This run uses the IHP SG13G2 PDK with a modified .lib file. The gates' delay, capacitance and power values were changed, so the results differ from those of the original IHP SG13G2. The other PDK files (.lef, .gds, wire RC) are unchanged.

$ cat src/rtl/register_file.sv
// Eight-entry register file with R0 hardwired to zero and zero/negative flags for the last committed write.
// Reads are combinational (0 cycles) with no write bypass; writes and flags land at the next edge; no backpressure.
module register_file #(
  parameter int DATA_WIDTH = 16,
  parameter int ADDR_WIDTH = 3
) (
  input  logic                  clk,
  input  logic                  reset,
  input  logic                  writeEnable,
  input  logic [ADDR_WIDTH-1:0] writeAddr,
  input  logic [DATA_WIDTH-1:0] writeData,
  input  logic [ADDR_WIDTH-1:0] readAddr1,
  input  logic [ADDR_WIDTH-1:0] readAddr2,
  output logic [DATA_WIDTH-1:0] readData1,
  output logic [DATA_WIDTH-1:0] readData2,
  output logic                  zeroFlag,
  output logic                  negFlag
);

  localparam int NUM_REGS = 1 << ADDR_WIDTH;

  logic [DATA_WIDTH-1:0] regs_q [NUM_REGS];
  logic [DATA_WIDTH-1:0] regs_d [NUM_REGS];
  logic                  zero_flag_q, zero_flag_d;
  logic                  neg_flag_q,  neg_flag_d;
  logic                  commit;

  // writeEnable gates the address compare, so an X address while idle cannot reach the array.
  assign commit = writeEnable && (writeAddr != '0);

  always_comb begin
    for (int i = 0; i < NUM_REGS; i++) begin
      regs_d[i] = regs_q[i];
      if (commit && (writeAddr == ADDR_WIDTH'(i))) begin
        regs_d[i] = writeData;
      end
    end
    regs_d[0] = '0;
  end

  always_comb begin
    zero_flag_d = zero_flag_q;
    neg_flag_d  = neg_flag_q;
    if (commit) begin
      zero_flag_d = (writeData == '0);
      neg_flag_d  = writeData[DATA_WIDTH-1];
    end
  end

  always_ff @(posedge clk) begin
    if (reset) begin
      for (int i = 0; i < NUM_REGS; i++) begin
        regs_q[i] <= '0;
      end
      zero_flag_q <= 1'b0;
      neg_flag_q  <= 1'b0;
    end else begin
      for (int i = 0; i < NUM_REGS; i++) begin
        regs_q[i] <= regs_d[i];
      end
      zero_flag_q <= zero_flag_d;
      neg_flag_q  <= neg_flag_d;
    end
  end

  // R0 is forced at the read mux so it reads zero even before the first reset.
  assign readData1 = (readAddr1 == '0) ? '0 : regs_q[readAddr1];
  assign readData2 = (readAddr2 == '0) ? '0 : regs_q[readAddr2];
  assign zeroFlag  = zero_flag_q;
  assign negFlag   = neg_flag_q;

endmodule

$ cat config.mk
export PLATFORM = ihp-sg13g2
export DESIGN_NAME = register_file
export DESIGN_NICKNAME = d
export VERILOG_FILES = /design/src/rtl/register_file.sv
export SDC_FILE = /design/constraint.sdc
export NUM_CORES = 1
export LEC_CHECK = 0
export BUFFER_PORTS_ARGS = -buffer_cell sg13g2_buf_4
export CORE_ASPECT_RATIO = 0.7
export CORE_MARGIN = 24
export CORE_UTILIZATION = 45
export CTS_BUF_LIST = sg13g2_buf_4
export CTS_CLUSTER_DIAMETER = 80
export CTS_CLUSTER_SIZE = 6
export DETAILED_ROUTE_END_ITERATION = 10
export LIB_FILES = /design/modified/sg13g2_stdcell_typ_1p20V_25C.lib
export PLACE_DENSITY = 0.68
export SETUP_SLACK_MARGIN = 0.02
export SLEW_MARGIN = 20
export SYNTH_ARGS = -nofsm -noshare
export SYNTH_HDL_FRONTEND = slang
export SYNTH_SLANG_ARGS = --single-unit
export TNS_END_PERCENT = 20
$ cat constraint.sdc
create_clock -name clk -period 1.4 [get_ports clk]
set_input_delay 0 -clock clk [delete_from_list [all_inputs] [get_ports clk]]
set_output_delay 0 -clock clk [all_outputs]
set_load 0.05 [all_outputs]
$ cat ihp-sg13g2_excerpts/config.mk
# Excerpt of ihp-sg13g2/config.mk
# A value set with ?= is a default, which the design's own settings replace.
export DONT_USE_CELLS += \
sg13g2_lgcp_1 \
sg13g2_sighold \
sg13g2_slgcp_1 \
sg13g2_dfrbp_2
export IO_PLACER_V ?= Metal2
export IO_PLACER_H ?= Metal3
export MIN_ROUTING_LAYER    ?= Metal2
export MAX_ROUTING_LAYER    ?= Metal5
$ cat ihp-sg13g2_excerpts/tech.lef
# Excerpt of ihp-sg13g2/lef/sg13g2_tech.lef
LAYER Metal2
  TYPE ROUTING ;
  DIRECTION VERTICAL ;
  PITCH 0.48 ;
  WIDTH 0.20 ;
END Metal2
LAYER Metal3
  TYPE ROUTING ;
  DIRECTION HORIZONTAL ;
  PITCH 0.42 ;
  WIDTH 0.20 ;
END Metal3
LAYER Metal4
  TYPE ROUTING ;
  DIRECTION VERTICAL ;
  PITCH 0.48 ;
  WIDTH 0.20 ;
END Metal4
LAYER Metal5
  TYPE ROUTING ;
  DIRECTION HORIZONTAL ;
  PITCH 0.42 ;
  WIDTH 0.20 ;
END Metal5
# Excerpt of ihp-sg13g2/lef/sg13g2_stdcell.lef
SITE CoreSite
  CLASS CORE ;
  SIZE 0.48 BY 3.78 ;
END CoreSite
$ cat ihp-sg13g2_excerpts/setRC.tcl
# Excerpt of ihp-sg13g2/setRC.tcl
# Resistance in kohm and capacitance in pF, per um of wire. Final timing uses extracted values instead.
set_layer_rc -layer Metal2 -resistance 2.53519E-03 -capacitance 1.69121E-04
set_layer_rc -layer Metal3 -resistance 1.54329E-03 -capacitance 1.82832E-04
set_layer_rc -layer Metal4 -resistance 6.31424E-04 -capacitance 1.66454E-04
set_layer_rc -layer Metal5 -resistance 6.84051E-04 -capacitance 8.57431E-05
set_wire_rc -signal -resistance 2.07259E-03 -capacitance 1.73072E-04
set_wire_rc -clock -resistance 2.48603E-03 -capacitance 1.44812E-04
$ cat ihp-sg13g2_excerpts/modified/cells.lib
/* modified .lib (not the original values) */
/* Excerpt of the modified library that the flow read. It holds, for a selection of cell families,
   the type with the most instances after synthesis of run 1. It also covers part of the worst setup
   path after synthesis of run 1. Some of that path's arcs have their delay table, with only the
   index points near the path's slews and loads. Of an arc's conditions, only those that set its
   delay on the path are kept. The other tables are samples, cut to their first index points. Other
   cells, attributes and tables are omitted. */
/* /design/modified/sg13g2_stdcell_typ_1p20V_25C.lib (modified) */
library (sg13g2_stdcell_typ_1p20V_25C) {
  delay_model : table_lookup;
  capacitive_load_unit (1,pf);
  leakage_power_unit : "1pW";
  time_unit : "1ns";
  voltage_unit : "1V";
  nom_voltage : 1.2;
  power_lut_template (POWER_7x7ds1) {
    variable_1 : input_transition_time;
    variable_2 : total_output_net_capacitance;
  }
  lu_table_template (TIMING_DELAY_7x7ds1) {
    variable_1 : input_net_transition;
    variable_2 : total_output_net_capacitance;
  }
  power_lut_template (passive_POWER_7x1ds1) {
    variable_1 : input_transition_time;
  }
  cell (sg13g2_a21oi_1) {
    area : 9.072;
    cell_leakage_power : 161.413;
    pin (Y) {
      direction : "output";
      function : "!((A1*A2)+B1)";
      internal_power () {
        related_pin : "B1";
        rise_power (POWER_7x7ds1) {
          index_1 ("0.0186, 0.0966");
          index_2 ("0.001, 0.0234, 0.039");
          values ( \
            "0.00330717, 0.00396702, 0.00390615", \
            "0.00321951, 0.00360002, 0.00367084" \
          );
        }
      }
    }
    pin (A1) {
      direction : "input";
      capacitance : 0.00259197;
    }
    pin (A2) {
      direction : "input";
      capacitance : 0.00262256;
    }
    pin (B1) {
      direction : "input";
      capacitance : 0.00247533;
    }
  }
  cell (sg13g2_a22oi_1) {
    area : 10.8486;
    pin (Y) {
      direction : "output";
      function : "!((A1*A2)+(B1*B2))";
      timing () {
        related_pin : "A2";
        timing_sense : negative_unate;
        timing_type : combinational;
        when : "(A1 * B1)";
        cell_fall (TIMING_DELAY_7x7ds1) {
          index_1 ("0.0186, 0.0966");
          index_2 ("0.001, 0.0234, 0.039");
          values ( \
            "0.0730573, 0.216462, 0.31341", \
            "0.118642, 0.272833, 0.370388" \
          );
        }
      }
    }
    pin (A1) {
      direction : "input";
      capacitance : 0.0026691;
    }
    pin (A2) {
      direction : "input";
      capacitance : 0.00266229;
    }
    pin (B1) {
      direction : "input";
      capacitance : 0.00261257;
    }
    pin (B2) {
      direction : "input";
      capacitance : 0.00259324;
    }
  }
  cell (sg13g2_and4_1) {
    area : 14.5152;
    cell_leakage_power : 287.108;
    pin (X) {
      direction : "output";
      function : "(A*B*C*D)";
      timing () {
        related_pin : "A";
        timing_sense : positive_unate;
        timing_type : combinational;
        cell_rise (TIMING_DELAY_7x7ds1) {
          index_1 ("0.0186, 0.0966");
          index_2 ("0.001, 0.0234");
          values ( \
            "0.216188, 0.373635", \
            "0.273334, 0.432085" \
          );
        }
      }
    }
    pin (A) {
      direction : "input";
      capacitance : 0.00272524;
    }
    pin (B) {
      direction : "input";
      capacitance : 0.00287016;
    }
    pin (C) {
      direction : "input";
      capacitance : 0.00286487;
    }
    pin (D) {
      direction : "input";
      capacitance : 0.00287402;
    }
  }
  cell (sg13g2_buf_1) {
    area : 7.2576;
    cell_leakage_power : 110.317;
    pin (X) {
      direction : "output";
      function : "A";
    }
    pin (A) {
      direction : "input";
      capacitance : 0.00196915;
    }
  }
  cell (sg13g2_buf_4) {
    area : 14.5152;
    pin (X) {
      direction : "output";
      function : "A";
      timing () {
        related_pin : "A";
        timing_sense : positive_unate;
        timing_type : combinational;
        cell_rise (TIMING_DELAY_7x7ds1) {
          index_1 ("0.0186, 0.0966, 0.174");
          index_2 ("0.001, 0.0936");
          values ( \
            "0.114798, 0.237285", \
            "0.18235, 0.306753", \
            "0.230152, 0.358561" \
          );
        }
      }
    }
    pin (A) {
      direction : "input";
      capacitance : 0.00322087;
    }
  }
  cell (sg13g2_dfrbpq_1) {
    area : 48.9888;
    cell_leakage_power : 576.883;
    pin (Q) {
      direction : "output";
      function : "IQ";
      timing () {
        related_pin : "CLK";
        timing_sense : non_unate;
        timing_type : rising_edge;
        cell_rise (TIMING_DELAY_7x7ds1) {
          index_1 ("0.0186, 0.0966, 0.174");
          index_2 ("0.001, 0.0234, 0.039");
          values ( \
            "0.184448, 0.261436, 0.312549", \
            "0.228782, 0.306448, 0.357698", \
            "0.259071, 0.336595, 0.387832" \
          );
        }
      }
    }
    pin (CLK) {
      direction : "input";
      capacitance : 0.00216035;
      internal_power () {
        rise_power (passive_POWER_7x1ds1) {
          index_1 ("0.0186, 0.0966");
          values ( \
            "0.0142504, 0.013752" \
          );
        }
      }
    }
    pin (D) {
      direction : "input";
      capacitance : 0.0011073;
    }
    pin (RESET_B) {
      direction : "input";
      capacitance : 0.00396759;
    }
    ff (IQ,IQN) {
      clear : "RESET_B'";
      clocked_on : "CLK";
      next_state : "D";
    }
  }
  cell (sg13g2_inv_1) {
    area : 5.4432;
    cell_leakage_power : 66.7834;
    pin (Y) {
      direction : "output";
      function : "!(A)";
      timing () {
        related_pin : "A";
        timing_sense : negative_unate;
        timing_type : combinational;
        cell_rise (TIMING_DELAY_7x7ds1) {
          index_1 ("0.0186, 0.0966");
          index_2 ("0.001, 0.0234");
          values ( \
            "0.0252946, 0.104423", \
            "0.0489951, 0.156676" \
          );
        }
      }
    }
    pin (A) {
      direction : "input";
      capacitance : 0.00260938;
    }
  }
  cell (sg13g2_mux2_1) {
    area : 18.144;
    cell_leakage_power : 357.192;
    pin (X) {
      direction : "output";
      function : "(!S*A0)+(S*A1)";
      timing () {
        related_pin : "A0";
        timing_sense : positive_unate;
        timing_type : combinational;
        cell_rise (TIMING_DELAY_7x7ds1) {
          index_1 ("0.0186, 0.0966, 0.174");
          index_2 ("0.001, 0.0234");
          values ( \
            "0.146971, 0.278346", \
            "0.213037, 0.345031", \
            "0.257994, 0.39165" \
          );
        }
      }
      internal_power () {
        related_pin : "S";
        rise_power (POWER_7x7ds1) {
          index_1 ("0.0186, 0.0966, 0.174");
          index_2 ("0.001, 0.0234");
          values ( \
            "0.0106198, 0.0110651", \
            "0.010513, 0.0109357", \
            "0.0104764, 0.0108163" \
          );
        }
      }
    }
    pin (A0) {
      direction : "input";
      capacitance : 0.00300299;
    }
    pin (A1) {
      direction : "input";
      capacitance : 0.00311538;
    }
    pin (S) {
      direction : "input";
      capacitance : 0.00545433;
    }
  }
  cell (sg13g2_nand2_1) {
    area : 7.2576;
    cell_leakage_power : 157.616;
    pin (Y) {
      direction : "output";
      function : "!(A*B)";
      timing () {
        related_pin : "A";
        timing_sense : negative_unate;
        timing_type : combinational;
        cell_rise (TIMING_DELAY_7x7ds1) {
          index_1 ("0.0186, 0.0966, 0.174");
          index_2 ("0.001, 0.0234");
          values ( \
            "0.0306693, 0.117261", \
            "0.0590026, 0.174843", \
            "0.0731421, 0.220466" \
          );
        }
      }
    }
    pin (A) {
      direction : "input";
      capacitance : 0.00308795;
    }
    pin (B) {
      direction : "input";
      capacitance : 0.00318659;
    }
  }
  cell (sg13g2_nor2b_1) {
    area : 9.072;
    cell_leakage_power : 230.557;
    pin (Y) {
      direction : "output";
      function : "!(A+!B_N)";
      timing () {
        related_pin : "B_N";
        timing_sense : positive_unate;
        timing_type : combinational;
        cell_rise (TIMING_DELAY_7x7ds1) {
          index_1 ("0.0186, 0.0966");
          index_2 ("0.001, 0.0234, 0.039");
          values ( \
            "0.109274, 0.308862, 0.445351", \
            "0.160252, 0.360217, 0.497125" \
          );
        }
      }
    }
    pin (A) {
      direction : "input";
      capacitance : 0.00242649;
    }
    pin (B_N) {
      direction : "input";
      capacitance : 0.00188072;
    }
  }
  cell (sg13g2_o21ai_1) {
    area : 9.072;
    cell_leakage_power : 214.022;
    pin (Y) {
      direction : "output";
      function : "!((A1+A2)*B1)";
      timing () {
        related_pin : "A2";
        timing_sense : negative_unate;
        timing_type : combinational;
        cell_rise (TIMING_DELAY_7x7ds1) {
          index_1 ("0.0186, 0.0966");
          index_2 ("0.039, 0.0648");
          values ( \
            "0.485604, 0.751662", \
            "0.539574, 0.805809" \
          );
        }
      }
    }
    pin (A1) {
      direction : "input";
      capacitance : 0.00337155;
    }
    pin (A2) {
      direction : "input";
      capacitance : 0.0033406;
    }
    pin (B1) {
      direction : "input";
      capacitance : 0.00320963;
    }
  }
  cell (sg13g2_or3_1) {
    area : 12.7008;
    cell_leakage_power : 209.708;
    pin (X) {
      direction : "output";
      function : "(A+B+C)";
      timing () {
        related_pin : "A";
        timing_sense : positive_unate;
        timing_type : combinational;
        cell_rise (TIMING_DELAY_7x7ds1) {
          index_1 ("0.0186, 0.0966, 0.174");
          index_2 ("0.001, 0.0234, 0.039");
          values ( \
            "0.0774677, 0.158636, 0.211088", \
            "0.12653, 0.208172, 0.260576", \
            "0.159887, 0.242839, 0.295198" \
          );
        }
      }
    }
    pin (A) {
      direction : "input";
      capacitance : 0.002698;
    }
    pin (B) {
      direction : "input";
      capacitance : 0.00262874;
    }
    pin (C) {
      direction : "input";
      capacitance : 0.0024992;
    }
  }
  cell (sg13g2_tiehi) {
    area : 7.2576;
    cell_leakage_power : 72.5826;
    pin (L_HI) {
      direction : "output";
      function : "1";
    }
  }
}
(results with the modified .lib)
* Use of the excerpt's cells after synthesis of run 1 *
cells by type
  cell                           count  area of all instances (µm²)
  dfrbpq_1                       114    5584.7
  mux2_1                         80     1451.5
  a21oi_1                        80     725.8
  o21ai_1                        68     616.9
  nor2b_1                        52     471.7
  nand2_1                        50     362.9
  buf_1                          40     290.3
  a22oi_1                        17     184.4
  inv_1                          16     87.1
  buf_4                          12     174.2
  or3_1                          2      25.4
  and4_1                         1      14.5
  tiehi                          1      7.3
  types not in the excerpt (17)  157    2892.2
  total                          690    12888.9

* Slew, load and delay along the worst setup path after synthesis of run 1 *
Ideal clock, no wire load.

start of the path
  path type = input to output
  input arrival = 0.0000 ns

arc by arc
  cell     pins    edge in and out  input transition (ns)  load capacitance (pF)  arc delay (ns)
  buf_8    A->X    rise->rise       0.0000                 0.0220                 0.0891
  nor2b_1  B_N->Y  rise->rise       0.0382                 0.0023                 0.1338
  buf_2    A->X    rise->rise       0.0662                 0.0196                 0.1744
  buf_4    A->X    rise->rise       0.0852                 0.0271                 0.2074
  a22oi_1  A2->Y   rise->fall       0.0748                 0.0032                 0.1204
  o21ai_1  A2->Y   fall->rise       0.0940                 0.0500                 0.6513

at the end point
  data arrival time = 1.3765 ns
  required time = 1.4000 ns
  slack = 0.0235 ns

(results with the modified .lib)
==> metrics.md, run 1 <==
| Metric | Value |
|---|---|
| Run status | finished with violations |
| Failing checks | max-fanout violations, negative setup slack |
| Vias | 6413 |
| Port Buffers | 61 |
| Reg2reg start | regs_q[3][10]$_SDFFCE_PN0P_ |
| Max-fanout violation count | 1 |
| Worst-Margin Slew | 0.4665 ns |
| Worst-path clk slew | 0.06 ns |
| Worst setup margin | -0.5170 ns |
| Fin crit period | 1.917 ns |
| DR iter-0 viols | 379 |
| Hold Crit Class | in2reg |
| DIE WIDTH | 250.3 um |
| Share of layout cells above drive strength 1 | 25.27% |
| Sequential share of the synthesized area | 43.33% |
| Routed vias/inst | 6.356 |
| Reg2Reg Depth | 3 |
| I/O Pins | 62 |
| CTS Sinks | 114 |
| Antenna cell count | 0 |
| Drt pass-1 iters | 4 |
| WP buf/inv | 1 |
| Worst hold stages | 4 |
| Total design power | 9.879 mW |
| Crit path depth | 4 |
| Worst-skew pair later-pin latency | 0.67 ns |
| Setup TNS | -12.46 ns |
| Pin count of the biggest net entering global routing | 17 |
| Seq cells post-synth | 114 |
| WS Path Type | reg2out |
| Worst vdd ir | 13.09 mV |
| Final setup skew | 0 ns |
| Crit end category | primary output |
| First-pass GRT wire length | 48880 um |
| Die Area | 47450 sq um |
| RSZ-0062 raised after global routing | true |
| Cts bufs inserted | 49 |
| Worst setup SP type | flop |
| Final critical-path share of the clock period | 136.9% |
| CTS Buffer Depth | 3 |
| # fillers | 1389 |
| WP data arrival | 1.92 ns |
| Post-DRT Antenna Nets | 0 |
| Relative slew slack | 81.39% |
| Hold EP | regs_q[6][14]$_DFFE_PP_ |
| H-tree levels | 5 |
| Post-synthesis cell count | 690 |
| Wirelength per Cell | 31.89 um |
| Ys flop type | dfrbpq_1 |
| Yosys Warn Count | 1 |
| PD cells | 609.8 nW/um^2 |
| CP Cell Sequence | mux4_1, nand2_1, o21ai_1, buf_8 |
| Number of well taps | 0 |
| Synth Area per Inst | 18.68 sq um |
| Worst R2R End | regs_q[3][10]$_SDFFCE_PN0P_ |
| Die Ht | 189.6 um |
| Routed wire length | 32180 um |
| Vias in the first global route | 6552 |
| CTS tree | built |
| Gpl congestion | 0.4956 |
| Required time of the worst setup path | 1.40 ns |
| Grt total ovfl | 0 |
| Initial Util | 46.87% |
| Synthesized area | 12890 sq um |
| Placed Cells | 920 |
| Leakage power figure | 1020 nW |
| Slowest CP cell | mux4_1 |
| Worst hold start | writeEnable |
| Finished Layout Cells | 1009 |
| Worst reg2reg setup slack | 0.46 ns |
| CP Max Fanout | 3 |
| Nets | 1025 |
| CP max stage delay | 0.37 ns |
| Post-DP HPWL | 24730 um |
| Max-cap check violation count | 0 |
| Post-synth cell types | 30 |
| Setup violators final | 32 |
| Top delay family on crit path | multiplexers |
| Fmax | 521.7 MHz |
| Row cnt | 36 |
| Core Util, Final | 58.91% |
| Core ar. | 27500 sq um |
| GRT Total Usage | 8.916% |
| Remaining DRCs | 0 |
| Max Slew Vio Count | 0 |
| Final Hold Viols | 0 |
| Initial antenna violation count | 0 |
| Root Driver | buf_4 |
| Synthesis-to-finish area growth | 25.69% |
==> final cells by class <==
type / count / area (sq um) / share of cell area (%)
multi-input combinational: 465 / 6075 / 37.50
clock inverter: 14 / 76.20 / 0.4704
inverter: 16 / 90.72 / 0.5600
timing repair buffer: 237 / 2713 / 16.74
clock buffer: 49 / 711.2 / 4.390
tie: 114 / 827.4 / 5.107
sequential: 114 / 5708 / 35.23
==> cell usage after synthesis, types with 2 or more instances <==
| cell | count | area share (%) |
|---|---|---|
| a21oi_1 | 80 | 5.6 |
| a221oi_1 | 15 | 1.7 |
| a22oi_1 | 17 | 1.4 |
| buf_1 | 40 | 2.3 |
| buf_16 | 3 | 1.1 |
| buf_2 | 21 | 1.5 |
| buf_4 | 12 | 1.4 |
| buf_8 | 18 | 3.3 |
| dfrbpq_1 | 114 | 43 |
| inv_1 | 16 | 0.68 |
| mux2_1 | 80 | 11 |
| mux4_1 | 32 | 9.5 |
| nand2_1 | 50 | 2.8 |
| nand3_1 | 35 | 2.5 |
| nand3b_1 | 17 | 1.7 |
| nand4_1 | 2 | 0.17 |
| nor2_1 | 3 | 0.17 |
| nor2b_1 | 52 | 3.7 |
| nor3_1 | 2 | 0.14 |
| nor4_1 | 3 | 0.25 |
| o21ai_1 | 68 | 4.8 |
| or3_1 | 2 | 0.20 |
==> timing repair <==
action	4_1_cts	5_1_grt
gates cloned	0	0
pin swaps	11	22
setup buffers	2	5
hold buffers	19	0
hold endpoints to repair	108	0
endpoints found under the setup margin	32	121
gates resized for setup	76	42
==> cell families after synthesis <==
kind of cell	Yosys count	synth area share, %
AND/OR/NAND/NOR	173	12.25
other	1	0.05631
flip-flops	114	43.33
multiplexers	112	20.72
AO/OA/AOI/OAI	180	13.54
buffers and inverters	110	10.11
==> stage by stage <==
step | setup slack, ns | hold slack (ns) | area [sq um]
after floorplan | 0.02351 | 0.2844 | 13710
after global placement | -0.3695 | 0.3338 | 14570
after detailed placement | -0.3604 | 0.3392 | 14570
after CTS | -0.4795 | 0.008949 | 16040
after global routing | -0.6196 | 0.01712 | 16200
final | -0.5170 | 0.02426 | 16200
==> routing by layer <==
metal	GRT usage, %	part of all wire [%]	wire length (um)	vias up
Metal3	15.10	46	14760	267
Metal2	20.96	50	15970	3023
Metal4	0.09060	4.2	1359	7
Metal5	0.06575	0.29	93	-
Metal1	-	-	-	3116
==> registers in the layout, summed over array words and instances, names as in the netlist <==
name,count
regs_q,112
zeroFlag,1
negFlag,1
==> layout by cell type, fill, tap and decap left out, types with 2 or more instances in the layout <==
cell	netlist	routed
a221oi_1	15	15
buf_2	21	56
o21ai_1	68	68
buf_1	40	100
or3_1	2	2
dlygate4sd2_1	0	2
nor2_1	3	3
mux2_1	80	80
a21oi_2	0	13
a21oi_1	80	67
nand2_2	0	2
nand3b_1	17	17
buf_4	12	81
nand2_1	50	48
tiehi	1	114
mux4_1	32	32
nor3_1	2	2
nor4_1	3	3
nand4_1	2	2
a22oi_1	17	17
buf_8	18	30
inv_1	16	28
dfrbpq_2	0	68
inv_2	0	2
dlygate4sd3_1	0	17
nand3_1	35	35
nor2b_1	52	52
dfrbpq_1	114	46
==> worst reg2reg max path, stage by stage (launching register included) <==
cell,delay (ns)
dfrbpq_2,0.24
buf_1,0.12
nor2b_1,0.18
mux2_1,0.25
==> how the worst max path moves through the flow <==
stage          slack [ns]                           to                        start
5_1_grt             -0.62                readData1[13]  regs_q[1][13]$_SDFFCE_PN0P_
3_5_place_dp        -0.36  regs_q[3][15]$_SDFFCE_PN0P_                  writeEnable
6_report            -0.52                readData2[10]      regs_q[6][10]$_DFFE_PP_
3_3_place_gp        -0.37   regs_q[3][8]$_SDFFCE_PN0P_                  writeEnable
2_1_floorplan        0.02                readData2[10]                 readAddr2[1]
4_1_cts             -0.48                readData1[13]  regs_q[1][13]$_SDFFCE_PN0P_
==> report_power, final <==
group,switching (mW),internal (mW)
Clock,0.932,2.10
Combinational,0.450,0.580
Sequential,0.0382,5.78
Total,1.42,8.46
(Power assumes the default switching activity.)
==> inputs of run 2 (changes only) <==
--- a/config.mk
+++ b/config.mk
@@ -5,6 +5,7 @@
 export SDC_FILE = /design/constraint.sdc
 export NUM_CORES = 1
 export LEC_CHECK = 0
+export ABC_AREA = 1
 export BUFFER_PORTS_ARGS = -buffer_cell sg13g2_buf_4
 export CORE_ASPECT_RATIO = 0.7
 export CORE_MARGIN = 24
(results with the modified .lib)
==> metrics.md, run 2 <==
| Metric | Value |
|---|---|
| Run status | finished with violations |
| Failing checks | negative hold slack, max-fanout violations, negative setup slack |
| Relative slew slack | 86.05% |
| Synthesized area | 12340 sq um |
| Core ar. | 26160 sq um |
| CP max stage delay | 0.27 ns |
| Leakage power figure | 892.6 nW |
| Largest register FFs | 112 |
| Worst setup SP type | flop |
| Ys flop type | dfrbpq_1 |
| I/O Pins | 62 |
| CP Cell Sequence | inv_4, a21oi_2, o21ai_1, a22oi_1, buf_8 |
| Seq cells post-synth | 114 |
| Pin count of the biggest net entering global routing | 17 |
| Commonest non-fill, non-tap cells in the layout | o21ai_1, nand2_1, inv_1, tiehi, dfrbpq_1 |
| Cts bufs inserted | 49 |
| Slowest CP cell | a22oi_1 |
| PD cells | 631.6 nW/um^2 |
| Port Buffers | 61 |
| Synthesis-to-finish area growth | 31.24% |
| Yosys Warn Count | 1 |
| WS Path Type | reg2out |
| Total design power | 10.23 mW |
| First-pass GRT wire length | 48230 um |
| Final Hold Viols | 1 |
| # fillers | 1444 |
| Max-cap check violation count | 0 |
| Vias | 6965 |
| RSZ-0062 raised after global routing | true |
| Final critical-path share of the clock period | 124.4% |
| Grt total ovfl | 0 |
| Fmax | 574.0 MHz |
| Worst vdd ir | 20.29 mV |
| Sequential share of the synthesized area | 45.27% |
| Die Ht | 186.5 um |
| Largest reg by FF count | regs_q |
| Die Area | 45870 sq um |
| Post-synth cell types | 21 |
| Design Area, Final | 16190 sq um |
| Commonest non-fill, non-tap cell in the layout | o21ai_1 |
| Crit end category | primary output |
| GRT Total Usage | 9.226% |
| Area leader, netlist | dfrbpq_1 |
| Fin Hold WS | -0.1334 ns |
| Max Slew Vio Count | 0 |
| Routed wire length | 32460 um |
| Initial Util | 47.16% |
| Setup violators final | 32 |
| Hold Crit Class | in2reg |
| Worst setup margin | -0.3422 ns |
| Top delay family on crit path | compound AO/OA/AOI/OAI gates |
| Antenna cell count | 0 |
| Placed Cells | 1143 |
| Finished Layout Cells | 1243 |
| CTS tree | built |
| Synth Area per Inst | 13.37 sq um |
| Gpl congestion | 0.5043 |
| DR iter-0 viols | 473 |
| Row cnt | 35 |
| WP buf/inv | 2 |
| Share of layout cells above drive strength 1 | 23.25% |
| Nets | 1259 |
| Placed cell areas | 14160 sq um |
| Remaining DRCs | 0 |
| Largest cells by area after synthesis | dfrbpq_1, o21ai_1, a21oi_1 |
| Required time of the worst setup path | 1.40 ns |
| WP data arrival | 1.74 ns |
| H-tree levels | 5 |
| Worst-Margin Slew | 0.3499 ns |
| Post-DP HPWL | 24360 um |
| Final setup skew | 0 ns |
| CP Max Fanout | 3 |
| Fin crit period | 1.742 ns |
| Worst-path clk slew | 0.06 ns |
| Post-DRT Antenna Nets | 0 |
| CTS Buffer Depth | 3 |
| Count leader, synth | o21ai_1 |
| Routed vias/inst | 5.603 |
| Core Util, Final | 61.89% |
| DIE WIDTH | 245.9 um |
| Drt pass-1 iters | 4 |
| Post-synthesis cell count | 923 |
| Worst-skew pair later-pin latency | 0.64 ns |
| Post-synth top cells | o21ai_1, inv_1, nand2_1 |
| Root Driver | buf_4 |
| Vias in the first global route | 6964 |
| Initial antenna violation count | 0 |
| Setup TNS | -8.799 ns |
| Number of well taps | 0 |
| CTS Sinks | 114 |
| Area share of the largest cell type after synthesis | 45.27% |
| Wirelength per Cell | 26.12 um |
| Max-fanout violation count | 1 |
==> run 2: path summary, 6_finish.rpt <==
kind,startpoint,endpoint,slack [ns],depth (start not counted)
max,regs_q[3][5]$_SDFFCE_PN0P_,readData1[5],-0.34,5
max reg2reg,zeroFlag$_SDFFE_PP0P_,zeroFlag$_SDFFE_PP0P_,0.20,3
min reg2reg,regs_q[1][1]$_SDFFCE_PN0P_,regs_q[1][1]$_SDFFCE_PN0P_,0.40,2
min,writeEnable,regs_q[4][14]$_SDFFCE_PN0P_,-0.13,7
==> run 2: repair_timing <==
item / CTS / global route
hold buffers: 22 / 1
pin swaps: 22 / 40
endpoints found under the setup margin: 32 / 68
hold endpoints to repair: 113 / 2
gates resized for setup: 71 / 85
setup buffers: 5 / 9
==> run 2: layer usage <==
metal	share of wire, %	GRT usage [%]	up-vias	wire length, um
Metal1	-	-	3603	-
Metal2	46	20.37	3149	14840
Metal3	50	16.82	209	16340
Metal4	3.7	0.08706	4	1204
Metal5	0.23	0	-	75
==> run 2: cells by family after synthesis <==
group	Yosys count	synth area share, %
simple gates	197	12.35
flops	114	45.27
buf+inv	237	14.32
compound gates	374	27.99
other cells	1	0.05883
==> run 2: worst register-to-register path, stage delays in order, from the launching register on <==
cell and delay (ns):
dfrbpq_1 0.24, nand2b_1 0.09, a21oi_1 0.11, dlygate4sd3_1 0.62
==> run 2: through the flow <==
| stage | worst slack [ns] | hold slack [ns] |
|---|---|---|
| 2_1_floorplan | 0.1347 | 0.2965 |
| 3_3_place_gp | -0.07732 | 0.2744 |
| 3_5_place_dp | -0.06479 | 0.2752 |
| 4_1_cts | -0.3673 | -0.1553 |
| 5_1_grt | -0.4643 | -0.1749 |
| 6_report | -0.3422 | -0.1334 |
==> run 2: layout make-up <==
cell class	count	area, sq um	share of cell area [%]
clock buffer	49	711.2	4.393
clock inverter	14	76.20	0.4706
inverter	159	990.7	6.118
multi-input combinational	571	5303	32.75
sequential	114	5608	34.64
tie	114	827.4	5.110
timing repair buffer	222	2674	16.52
==> run 2: where the power goes <==
group | internal [mW] | switching (mW) | total [mW]
Sequential | 5.84 | 0.0502 | 5.89
Combinational | 0.669 | 0.682 | 1.35
Clock | 2.10 | 0.882 | 2.98
Total | 8.61 | 1.61 | 10.2
==> inputs of run 3 (changes only) <==
==> constraint.sdc (replaced) <==
create_clock -name clk -period 1.4 [get_ports clk]
set_input_delay 0.21 -clock clk [delete_from_list [all_inputs] [get_ports clk]]
set_output_delay 0.21 -clock clk [all_outputs]
set_load 0.05 [all_outputs]
(results with the modified .lib)
==> metrics.md, run 3 (synthesized netlist as in run 2, its figures left out) <==
| Metric | Value |
|---|---|
| Wirelength per Cell | 24.90 um |
| Post-DRT Antenna Nets | 0 |
| Worst-Margin Slew | 0.3572 ns |
| Part of the power in registers | 57.4% |
| DR iter-0 viols | 379 |
| Largest register FFs | 112 |
| Leakage power figure | 868.9 nW |
| CTS tree | built |
| Worst R2R End | regs_q[5][14]$_SDFFCE_PN0P_ |
| WS Path Type | reg2out |
| Placed cell areas | 14620 sq um |
| Remaining DRCs | 0 |
| Worst setup margin | -0.6472 ns |
| Required time of the worst setup path | 1.19 ns |
| Vias | 6994 |
| Core ar. | 26160 sq um |
| CTS Sinks | 114 |
| WP data arrival | 1.84 ns |
| Reg2reg start | regs_q[5][14]$_SDFFCE_PN0P_ |
| Worst reg2reg setup slack | -0.54 ns |
| Commonest non-fill, non-tap cells in the layout | o21ai_1, nand2_1, inv_1, buf_1, tiehi |
| Final Hold Viols | 0 |
| Pin count of the biggest net entering global routing | 17 |
| Routed length on Metal2 | 14230 um |
| CP max stage delay | 0.33 ns |
| Failing checks | max-fanout violations, negative setup slack |
| CTS Buffer Depth | 3 |
| Vias in the first global route | 7146 |
| Final critical-path share of the clock period | 146.2% |
| CP Max Fanout | 3 |
| Worst-skew pair later-pin latency | 0.67 ns |
| I/O Pins | 62 |
| Multi-input gate area | 5262 sq um |
| Comb pwr share | 13.4% |
| Port Buffers | 61 |
| Root Driver | buf_4 |
| Routed vias/inst | 5.426 |
| Initial Util | 47.16% |
| Antenna cell count | 0 |
| Design Area, Final | 16430 sq um |
| Row cnt | 35 |
| Hold EP | regs_q[3][13]$_SDFFCE_PN0P_ |
| Slowest CP cell | a22oi_1 |
| PD cells | 623.6 nW/um^2 |
| Initial antenna violation count | 0 |
| Drt pass-1 iters | 4 |
| Final setup skew | 0 ns |
| Routed wire length | 32100 um |
| DIE WIDTH | 245.9 um |
| Setup violators final | 33 |
| Fmax | 488.5 MHz |
| Worst vdd ir | 24.23 mV |
| Gpl congestion | 0.5326 |
| Max-cap check violation count | 0 |
| Die Area | 45870 sq um |
| Worst hold stages | 5 |
| Share of layout cells above drive strength 1 | 21.72% |
| WP buf/inv | 2 |
| Reg2Reg Depth | 14 |
| Die Ht | 186.5 um |
| # fillers | 1464 |
| Top delay family on crit path | compound AO/OA/AOI/OAI gates |
| Cts bufs inserted | 49 |
| Switch Pwr | 1.616 mW |
| First-pass GRT wire length | 48600 um |
| Crit path depth | 5 |
| Register area | 5596 sq um |
| RSZ-0062 raised after global routing | true |
| CP Cell Sequence | inv_2, a21oi_2, o21ai_1, a22oi_1, buf_8 |
| Hold Crit Class | in2reg |
| Metal4 WL | 1219 um |
| Run status | finished with violations |
| H-tree levels | 5 |
| Grt total ovfl | 0 |
| Nets | 1305 |
| Max Slew Vio Count | 0 |
| Worst setup SP type | flop |
| Switching share of total power | 15.77% |
| Commonest non-fill, non-tap cell in the layout | o21ai_1 |
| WL Metal3 | 16640 um |
| Post-DP HPWL | 25010 um |
| Crit end category | primary output |
| Internal power | 8.632 mW |
| Fin crit period | 2.047 ns |
| Worst-path clk slew | 0.07 ns |
| Clock share of power | 29.1% |
| Total design power | 10.25 mW |
| Synthesis-to-finish area growth | 33.21% |
| Number of well taps | 0 |
| Largest reg by FF count | regs_q |
| Worst hold start | reset |
| Max-fanout violation count | 1 |
| GRT Total Usage | 9.360% |
| Relative slew slack | 85.76% |
## run 3: stage by stage
step	hold slack [ns]	util (%)	setup TNS, ns	cells	worst slack, ns
after floorplan	0.3664	-	-5.542	1036	-0.1956
after global placement	0.3871	55.86	-23.85	1192	-0.3508
after detailed placement	0.3903	55.86	-26.14	1192	-0.3694
after CTS	0.01793	62.28	-16.95	1285	-0.6329
after global routing	0.07064	62.82	-22.12	1289	-0.7585
final	0.1161	62.82	-16.86	1289	-0.6472
## run 3: power by group through the flow
stage | Sequential, mW | Clock [mW] | Combinational [mW]
4_1_cts | 5.88 | 2.99 | 1.35
3_5_place_dp | 5.98 | 0 | 1.13
3_3_place_gp | 5.97 | 0 | 1.13
2_1_floorplan | 5.96 | 0 | 0.791
6_report | 5.88 | 2.99 | 1.38
5_1_grt | 5.89 | 3.17 | 1.47
## run 3: how the worst max path moves through the flow
stage	end	slack (ns)	from
detailed placement	readData2[10]	-0.37	readAddr2[1]
floorplan	readData1[10]	-0.20	readAddr1[1]
finish	readData2[6]	-0.65	regs_q[4][6]$_SDFFCE_PN0P_
global placement	readData2[15]	-0.35	readAddr2[1]
global route	readData2[6]	-0.76	regs_q[4][6]$_SDFFCE_PN0P_
CTS	readData2[6]	-0.63	regs_q[4][6]$_SDFFCE_PN0P_
## run 3: worst register-to-register path, stage delays in order (launching register included)
cell and delay [ns]:
dfrbpq_2 0.24, inv_4 0.04, buf_1 0.11, buf_1 0.12, buf_1 0.11, buf_1 0.11, buf_1 0.11, buf_1 0.11
buf_1 0.12, buf_1 0.12, buf_1 0.11, buf_1 0.13, buf_1 0.13, buf_1 0.12, o21ai_1 0.12
## run 3: final cells by class
type / instances / area share, %
timing repair buffer: 268 / 18.11
tie: 114 / 5.034
sequential: 114 / 34.05
multi-input combinational: 571 / 32.02
clock buffer: 49 / 4.328
clock inverter: 14 / 0.4637
inverter: 159 / 6.006
## run 3: routing by layer
metal | GRT usage [%] | share of wire (%) | vias to the layer above
Metal5 | 0 | 0.031 | -
Metal4 | 0.1935 | 3.8 | 2
Metal3 | 17.52 | 52 | 186
Metal2 | 19.96 | 44 | 3121
Metal1 | - | - | 3685
## run 3: timing repair
action,4_1_cts,5_1_grt
setup endpoints to repair,32,35
setup buffers,13,3
endpoints found under the hold margin,87,2
gates resized for setup,92,23
pin swaps,39,17
gates cloned,0,0
hold buffers,17,1
